This run uses the ASAP7 PDK with modified .lib files. The gates' delay, capacitance and power values were changed, so the results differ from those of the original ASAP7. The other PDK files (.lef, .gds, wire RC) are unchanged.

### config.mk
export PLATFORM = asap7
export DESIGN_NAME = day1
export DESIGN_NICKNAME = d
export VERILOG_FILES = /design/src/rtl/day1_pkg.sv /design/src/rtl/day1_mux2.sv /design/src/rtl/day1.sv
export SDC_FILE = /design/constraint.sdc
export NUM_CORES = 1
export LEC_CHECK = 0
export BUFFER_PORTS_ARGS = -buffer_cell BUFx4_ASAP7_75t_R
export CAP_MARGIN = 5
export CORE_AREA = 3 3 7.1 7.3
export CORNER = TC
export DETAILED_ROUTE_END_ITERATION = 10
export DIE_AREA = 0 0 10.1 10.3
export PLACE_DENSITY_LB_ADDON = 0.08
export REMOVE_ABC_BUFFERS = 1
export SYNTH_ARGS = -nofsm -noshare
export SYNTH_HDL_FRONTEND = slang
export SYNTH_SLANG_ARGS = --single-unit
export TC_NLDM_LIB_FILES = /design/modified/asap7sc7p5t_AO_RVT_TT_nldm_211120.lib /design/modified/asap7sc7p5t_INVBUF_RVT_TT_nldm_220122.lib /design/modified/asap7sc7p5t_OA_RVT_TT_nldm_211120.lib /design/modified/asap7sc7p5t_SIMPLE_RVT_TT_nldm_211120.lib /design/modified/asap7sc7p5t_SEQ_RVT_TT_nldm_220123.lib
export TNS_END_PERCENT = 1
### constraint.sdc
# times in ps, capacitances in fF
create_clock -name clk -period 140 [get_ports clk]
set_clock_uncertainty 5 [all_clocks]
set_input_delay 28 -clock clk [delete_from_list [all_inputs] [get_ports clk]]
set_output_delay 28 -clock clk [all_outputs]
set_load 5 [all_outputs]
### src/rtl/day1_pkg.sv
// Shared definitions for the day1 registered 2:1 multiplexer.
package day1_pkg;

   localparam int DAY1_WIDTH_DEFAULT = 8;

   typedef enum logic {
      SEL_A = 1'b0,
      SEL_B = 1'b1
   } sel_t;

endpackage

### src/rtl/day1_mux2.sv
// Purely combinational 2:1 word select; only the chosen input reaches mux_d.
module mux2
   import day1_pkg::*;
#(
   parameter int WIDTH = DAY1_WIDTH_DEFAULT
) (
   input  sel_t             sel,
   input  logic [WIDTH-1:0] a,
   input  logic [WIDTH-1:0] b,
   output logic [WIDTH-1:0] mux_d
);

   always_comb begin
      mux_d = a;
      if (sel == SEL_B) mux_d = b;
   end

endmodule

### src/rtl/day1.sv
// Registered 2:1 multiplexer: one-cycle latency, synchronous active-low clear.
module day1
   import day1_pkg::*;
#(
   parameter int WIDTH = DAY1_WIDTH_DEFAULT
) (
   input  logic             clk,
   input  logic             reset_n,
   input  logic [WIDTH-1:0] a_i,
   input  logic [WIDTH-1:0] b_i,
   input  logic             sel_i,
   output logic [WIDTH-1:0] y_o
);

   logic [WIDTH-1:0] mux_d;
   logic [WIDTH-1:0] y_p1;

   mux2 #(.WIDTH(WIDTH)) u_mux2 (
      .sel   (sel_t'(sel_i)),
      .a     (a_i),
      .b     (b_i),
      .mux_d (mux_d)
   );

   // p0 -> p1: output register, clear has priority over data
   always_ff @(posedge clk) begin
      if (!reset_n) y_p1 <= '0;
      else          y_p1 <= mux_d;
   end

   assign y_o = y_p1;

   always @(posedge clk) begin
      if (reset_n) begin
         assert (!$isunknown(sel_i))
            else $error("day1: sel_i unknown at active clock edge");
      end
   end

endmodule

### asap7_excerpts/config.mk
# From asap7/config.mk (excerpt)
# A value set with ?= is a default, which the design's own settings replace.
export DONT_USE_CELLS          = *x1p*_ASAP7* *xp*_ASAP7*
export DONT_USE_CELLS          += SDF* ICG*
export PLACE_DENSITY ?= 0.60
export MIN_ROUTING_LAYER       ?= M2
export MIN_CLK_ROUTING_LAYER   ?= M4
export MAX_ROUTING_LAYER       ?= M7
### asap7_excerpts/tech.lef
# From asap7/lef/asap7_tech_1x_201209.lef (excerpt)
LAYER M1
  TYPE ROUTING ;
  DIRECTION VERTICAL ;
  PITCH 0.036 ;
  WIDTH 0.018 ;
END M1
LAYER M2
  TYPE ROUTING ;
  DIRECTION HORIZONTAL ;
  WIDTH 0.018 ;
  PITCH 0.045 0.036 ;
END M2
LAYER M3
  TYPE ROUTING ;
  DIRECTION VERTICAL ;
  PITCH 0.036 ;
  WIDTH 0.018 ;
END M3
LAYER M4
  TYPE ROUTING ;
  DIRECTION HORIZONTAL ;
  PITCH 0.048 ;
  WIDTH 0.024 ;
END M4
LAYER M5
  TYPE ROUTING ;
  DIRECTION VERTICAL ;
  PITCH 0.048 ;
  WIDTH 0.024 ;
END M5
LAYER M6
  TYPE ROUTING ;
  DIRECTION HORIZONTAL ;
  PITCH 0.064 ;
  WIDTH 0.032 ;
END M6
LAYER M7
  TYPE ROUTING ;
  DIRECTION VERTICAL ;
  PITCH 0.064 ;
  WIDTH 0.032 ;
  TYPE ROUTING ;
  DIRECTION VERTICAL ;
END M7
# From asap7/lef/asap7sc7p5t_28_R_1x_220121a.lef (excerpt)
SITE asap7sc7p5t
  CLASS CORE ;
  SIZE 0.054 BY 0.270 ;
END asap7sc7p5t
### asap7_excerpts/setRC.tcl
# From asap7/setRC.tcl (excerpt)
# kohm/um and fF/um, for estimates until the routed wires are extracted.
set_layer_rc -layer M2 -resistance 4.62311E-02 -capacitance 1.84542E-01
set_layer_rc -layer M3 -resistance 3.63251E-02 -capacitance 1.53955E-01
set_layer_rc -layer M4 -resistance 2.03083E-02 -capacitance 1.89434E-01
set_layer_rc -layer M5 -resistance 1.93005E-02 -capacitance 1.71593E-01
set_layer_rc -layer M6 -resistance 1.18619E-02 -capacitance 1.76146E-01
set_layer_rc -layer M7 -resistance 1.25311E-02 -capacitance 1.47030E-01
set_wire_rc -signal -resistance 3.23151E-02 -capacitance 1.73323E-01
set_wire_rc -clock -resistance 5.13971E-02 -capacitance 1.44549E-01
### asap7_excerpts/modified/cells.lib
/* modified .lib: these are not the original PDK's values */
/* An excerpt, not the whole library; the values are the modified ones that the flow read. It holds,
   for a selection of cell families, the type with the most instances after synthesis. It also
   covers part of the worst setup path after layout. Some of that path's arcs have their delay
   table, with only the index points near the path's slews and loads. Further tables are examples,
   with their first few index points only. Units and nominal conditions, the same in each file, are
   given once. Everything else is left out. */
/* /design/modified/asap7sc7p5t_AO_RVT_TT_nldm_211120.lib (modified) */
library (asap7sc7p5t_AO_RVT_TT_nldm_211120) {
  delay_model : table_lookup;
  capacitive_load_unit (1,ff);
  leakage_power_unit : "1pW";
  time_unit : "1ps";
  voltage_unit : "1V";
  input_threshold_pct_fall : 50;
  input_threshold_pct_rise : 50;
  nom_voltage : 0.7;
  output_threshold_pct_fall : 50;
  output_threshold_pct_rise : 50;
  slew_lower_threshold_pct_fall : 10;
  slew_lower_threshold_pct_rise : 10;
  slew_upper_threshold_pct_fall : 90;
  slew_upper_threshold_pct_rise : 90;
  lu_table_template (delay_template_7x7_x1) {
    variable_1 : input_net_transition;
    variable_2 : total_output_net_capacitance;
  }
  power_lut_template (power_template_7x7_x1) {
    variable_1 : input_transition_time;
    variable_2 : total_output_net_capacitance;
  }
  cell (AO21x1_ASAP7_75t_R) {
    area : 0.08748;
    leakage_power () {
      value : 161.373;
    }
    pin (Y) {
      direction : output;
      function : "(A1 * A2) + (B)";
      max_capacitance : 46.08;
      timing () {
        related_pin : "A1";
        timing_sense : positive_unate;
        timing_type : combinational;
        cell_rise (delay_template_7x7_x1) {
          index_1 ("5, 10, 20");
          index_2 ("0.72, 1.44");
          values ( \
            "19.1845, 22.9499", \
            "20.4592, 24.2228", \
            "22.8008, 26.5684" \
          );
        }
      }
      internal_power () {
        related_pin : "B";
        when : "(!A1 * !A2)";
        rise_power (power_template_7x7_x1) {
          index_1 ("5, 10, 20");
          index_2 ("0.72, 1.44, 2.88");
          values ( \
            "0.0929862, 0.0967159, 0.0997694", \
            "0.089159, 0.092678, 0.0958438", \
            "0.0854091, 0.0883749, 0.0923698" \
          );
        }
      }
    }
    pin (A1) {
      direction : input;
      capacitance : 0.483742;
    }
    pin (A2) {
      direction : input;
      capacitance : 0.495917;
    }
    pin (B) {
      direction : input;
      capacitance : 0.496541;
    }
  }
}
/* /design/modified/asap7sc7p5t_INVBUF_RVT_TT_nldm_220122.lib (modified) */
library (asap7sc7p5t_INVBUF_RVT_TT_nldm_211120) {
  lu_table_template (delay_template_7x7_x1) {
    variable_1 : input_net_transition;
    variable_2 : total_output_net_capacitance;
  }
  cell (BUFx2_ASAP7_75t_R) {
    area : 0.0729;
    leakage_power () {
      value : 137.79;
    }
    pin (Y) {
      direction : output;
      function : "A";
      max_capacitance : 92.16;
    }
    pin (A) {
      direction : input;
      capacitance : 0.550307;
    }
  }
  cell (BUFx6f_ASAP7_75t_R) {
    area : 0.1458;
    pin (Y) {
      direction : output;
      function : "A";
      max_capacitance : 184.32;
      timing () {
        related_pin : "A";
        timing_sense : positive_unate;
        timing_type : combinational;
        cell_rise (delay_template_7x7_x1) {
          index_1 ("20, 40");
          index_2 ("2.88, 5.76");
          values ( \
            "25.8404, 28.9932", \
            "32.3705, 35.6198" \
          );
        }
      }
    }
    pin (A) {
      direction : input;
      capacitance : 1.23896;
    }
  }
  cell (INVx1_ASAP7_75t_R) {
    area : 0.04374;
    leakage_power () {
      value : 69.576;
    }
    pin (Y) {
      direction : output;
      function : "!A";
      max_capacitance : 46.08;
      timing () {
        related_pin : "A";
        timing_sense : negative_unate;
        timing_type : combinational;
        cell_rise (delay_template_7x7_x1) {
          index_1 ("20, 40, 80");
          index_2 ("0.72, 1.44");
          values ( \
            "14.7234, 19.3911", \
            "19.9262, 26.2872", \
            "26.7764, 35.7166" \
          );
        }
      }
    }
    pin (A) {
      direction : input;
      capacitance : 0.440149;
    }
  }
}
/* /design/modified/asap7sc7p5t_SIMPLE_RVT_TT_nldm_211120.lib (modified) */
library (asap7sc7p5t_SIMPLE_RVT_TT_nldm_211120) {
  lu_table_template (delay_template_7x7_x1) {
    variable_1 : input_net_transition;
    variable_2 : total_output_net_capacitance;
  }
  power_lut_template (power_template_7x7_x1) {
    variable_1 : input_transition_time;
    variable_2 : total_output_net_capacitance;
  }
  cell (AND2x4_ASAP7_75t_R) {
    area : 0.1458;
    leakage_power () {
      value : 248.646;
    }
    pin (Y) {
      direction : output;
      function : "(A * B)";
      max_capacitance : 184.32;
      timing () {
        related_pin : "A";
        timing_sense : positive_unate;
        timing_type : combinational;
        cell_rise (delay_template_7x7_x1) {
          index_1 ("5, 10");
          index_2 ("2.88, 5.76, 11.52");
          values ( \
            "22.111, 26.2789, 33.5593", \
            "23.516, 27.6922, 34.9725" \
          );
        }
      }
      internal_power () {
        related_pin : "B";
        rise_power (power_template_7x7_x1) {
          index_1 ("5, 10, 20");
          index_2 ("2.88, 5.76, 11.52");
          values ( \
            "0.280479, 0.293992, 0.306933", \
            "0.27428, 0.286957, 0.300002", \
            "0.265671, 0.275166, 0.287074" \
          );
        }
      }
    }
    pin (A) {
      direction : input;
      capacitance : 0.828484;
    }
    pin (B) {
      direction : input;
      capacitance : 0.798998;
    }
  }
}
/* /design/modified/asap7sc7p5t_SEQ_RVT_TT_nldm_220123.lib (modified) */
library (asap7sc7p5t_SEQ_RVT_TT_nldm_220123) {
  lu_table_template (delay_template_7x7) {
    variable_1 : input_net_transition;
    variable_2 : total_output_net_capacitance;
  }
  power_lut_template (passive_power_template_7x1) {
    variable_1 : input_transition_time;
  }
  cell (DFFHQNx1_ASAP7_75t_R) {
    area : 0.2916;
    leakage_power () {
      value : 328.524;
    }
    pin (QN) {
      direction : output;
      function : "IQN";
      max_capacitance : 46.08;
      timing () {
        related_pin : "CLK";
        timing_sense : non_unate;
        timing_type : rising_edge;
        cell_fall (delay_template_7x7) {
          index_1 ("10, 20");
          index_2 ("0.72, 1.44");
          values ( \
            "82.4868, 91.6414", \
            "88.2117, 97.3689" \
          );
        }
      }
    }
    pin (CLK) {
      direction : input;
      capacitance : 0.32282;
      internal_power () {
        when : "(!D * !QN)";
        fall_power (passive_power_template_7x1) {
          index_1 ("5, 10");
          values ( \
            "0.31561, 0.313723" \
          );
        }
      }
    }
    pin (D) {
      direction : input;
      capacitance : 0.379999;
    }
    ff (IQN,IQNN) {
      clocked_on : "CLK";
      next_state : "!D";
    }
  }
}
The following results are with the modified .lib, not the original.
# ---- Cells and area after synthesis, for the excerpt's cell types
# cell_type count area_um2
set synth_cells_by_type {}
lappend synth_cells_by_type {DFFHQNx1 8 2.333}
lappend synth_cells_by_type {AND2x4 8 1.166}
lappend synth_cells_by_type {AO21x1 8 0.700}
lappend synth_cells_by_type {INVx1 8 0.350}
lappend synth_cells_by_type {BUFx2 1 0.073}
lappend synth_cells_by_type {{other types (2)} 9 0.758}
lappend synth_cells_by_type {total 42 5.380}

# ---- Slew, load and delay along the final worst setup path
# With extracted wires. A load is pins plus wire; the timer also models wire resistance, so a delay can differ from the table's value at that load.
dict set report layout_path_start {
  path_kind {flip-flop to output port}
  launch_clock_arrival_ps 46.8
}
# cell_type pins edges wire_delay_in_ps input_slew_ps output_load_fF arc_delay_ps
set layout_arcs {}
lappend layout_arcs {DFFHQNx1 {CLK to QN} {rise to fall} 0.0 14.5 0.48 82.0}
lappend layout_arcs {INVx1 {A to Y} {fall to rise} 0.0 28.5 1.34 21.5}
lappend layout_arcs {BUFx6f {A to Y} {rise to rise} 0.1 24.6 5.41 29.8}
dict set report layout_path_end {
  arrival_ps 181.1
  required_ps 107.0
  path_slack_ps -74.1
}

The following results are with the modified .lib, not the original.
==> flow_summary.yaml <==
grt:
  grt_pass1_wl_um: 211
  grt_max_degree: 10
  grt_pass1_vias: 438
  grt_remaining_overflow: 0
  grtUsageTotal: 0.0178
drt:
  post_drt_wl_per_cell_um: 1.38
  vias: 368
  remaining_drc_errors: 0
  vias_per_cell: 3.68
  antenna_left: 0
  first_pass_iters: 2
  wirelength_um: 138
  drtIter0Drc: 9
timing:
  drv_slew: 0
  fin_crit_sh: 1.53
  setup_viol: 8
  hold_violations: 0
  fin_ws_ps: -74.1
  worst_slew_pin_slew_ps: 30.8
  slew_headroom: 0.904
  period_minus_slack_ps: 214
  rsz0062_at_grt: "true"
  fmax_ghz: 4.67
pwr:
  ir_worst_vdd_mv: 3.18
  power.net_switching_w: 0.0000352
  intPower_w: 0.0000928
  seq_power_share: 0.315
  power_density_mw_per_mm2: 13600
  p_clk_frac: 0.289
  p_sw_frac: 0.275
  pwr-share-comb: 0.396
  p_leak_nw: 10.1
logic_synthesis:
  netlist.area_leader.share: 0.434
  ys_warn_count: 1
  yosysSeqAreaShare: 0.434
  synth_area_per_cell_um2: 0.128
  yosys-top-cells-area: "DFFHQNx1, AND2x4, AND2x2, AO21x1, INVx1"
  syn_inst: 42
  netlist_area_um2: 5.38
  synthDistinctLibCells: 7
  synth_seq_cells: 8
  synth_top_cell_by_area: "DFFHQNx1"
finish:
  syn2layout_area_growth_pct: 74.8
  finish.net_count: 91
  drive_above_1_share: 0.657
  final_cells: 100
  largest_reg_flops: 8
  antennaDiodeCount: 0
placement:
  place_ws_ps: -30.4
  dp_hpwl_um: 136
  portBuffers: 26
  dp.cells: 97
  gp_congestion: 0.493
clocking:
  cts_setup_buffers: 0
  clock-sinks: 8
  cts-root-buf: "BUFx2"
  cts_buffers: 3
  cts_tree: "done"
  cts_hold_buffers: 0
  clockBufferDepth: 2
  path_clk_slew_ps: 15
  cts.htree.levels: 1
worst_setup_path:
  path_class: "reg -> out"
  critPathRequiredTime_ps: 107
  arrival_ps: 181
  crit_fanout: 1
  start_kind: "register"
  crit_path_end_kind: "output port"
floorplanning:
  initial_core_util: 0.328
  die_area_um2: 104
  coreArea_um2: 16.4
  dieWidth_um: 10.1
  io-pin-count: 27
  die_h_um: 10.3
  placementRows: 15
run:
  drv_cap: 0
status:
  violations: "negative setup slack"
  status: "finished, violations left"
min_path:
  hp-class: "in -> reg"
logic make-up after synthesis:
logic type,share of synthesized area
AND/OR/NAND/NOR,0.347
buffers and inverters,0.0894
flip-flops,0.434
AO/OA/AOI/OAI,0.130
final cells by class:
type,instances,area [µm²]
Tap cell,30,0.875
Multi-Input combinational cell,24,2.57
Fill cell,90,7.00
Inverter,9,0.408
Timing Repair Buffer,26,3.00
Clock buffer,3,0.219
Sequential cell,8,2.33
cells in the final DEF, fill, tap and decap left out:
cell type	netlist	final
AO21x1	8	8
BUFx6f	0	8
INVx1	8	8
AND2x2	8	8
DFFHQNx1	8	8
AND2x4	8	8
BUFx2	1	3
BUFx4	0	18
INVx2	1	1
per-layer routing:
| metal | GRT usage | up-vias | wire (µm) |
|---|---|---|---|
| M1 | - | 180 | - |
| M6 | 0 | 0 | 0 |
| M3 | 0.0179 | 31 | 31 |
| M2 | 0.0238 | 149 | 35 |
| M4 | 0.0306 | 8 | 52 |
| M7 | 0 | - | 0 |
| M5 | 0.0220 | 0 | 18 |
critical path, stage by stage (launching register included):
cell and delay [ps]:
DFFHQNx1 82, INVx1 22, BUFx6f 30
power groups by stage:
stage / sequential [W] / clock (W) / combinational, W
4_1_cts: 0.0000404 / 0.0000378 / 0.0000515
6_report: 0.0000404 / 0.0000369 / 0.0000507
5_1_grt: 0.0000405 / 0.0000396 / 0.0000531
3_3_place_gp: 0.0000414 / 0 / 0.0000472
3_5_place_dp: 0.0000414 / 0 / 0.0000473
2_1_floorplan: 0.0000414 / 0 / 0.0000237
cells in the mapped netlist:
master,count
AO21x1,8
BUFx2,1
AND2x2,8
AND2x4,8
INVx1,8
INVx2,1
DFFHQNx1,8
repair_timing:
action | 4_1_cts | 5_1_grt
endpoints found under the setup margin | 8 | 8
resized for setup | 16 | 0
pin swaps | 0 | 0
worst paths after layout:
check | from | depth (start not counted) | to
setup / recovery | y_o[0]$_SDFF_PN0_ | 2 | y_o[0]
hold / removal | reset_n | 2 | y_o[3]$_SDFF_PN0_
per-stage QoR:
step	area [µm²]	total power (W)	hold slack (ps)	setup TNS, ps	utilization
finish	9.40	0.000128	15.8	-587	0.573
global route	9.40	0.000133	14.5	-651	0.573
CTS	9.40	0.000130	15.2	-600	0.573
detailed placement	8.84	0.0000888	70.5	-438	0.539
global placement	8.84	0.0000886	70.7	-419	0.539
floorplan	5.31	0.0000651	23.9	-58.4	-
Power figures use the tool's default switching activity.
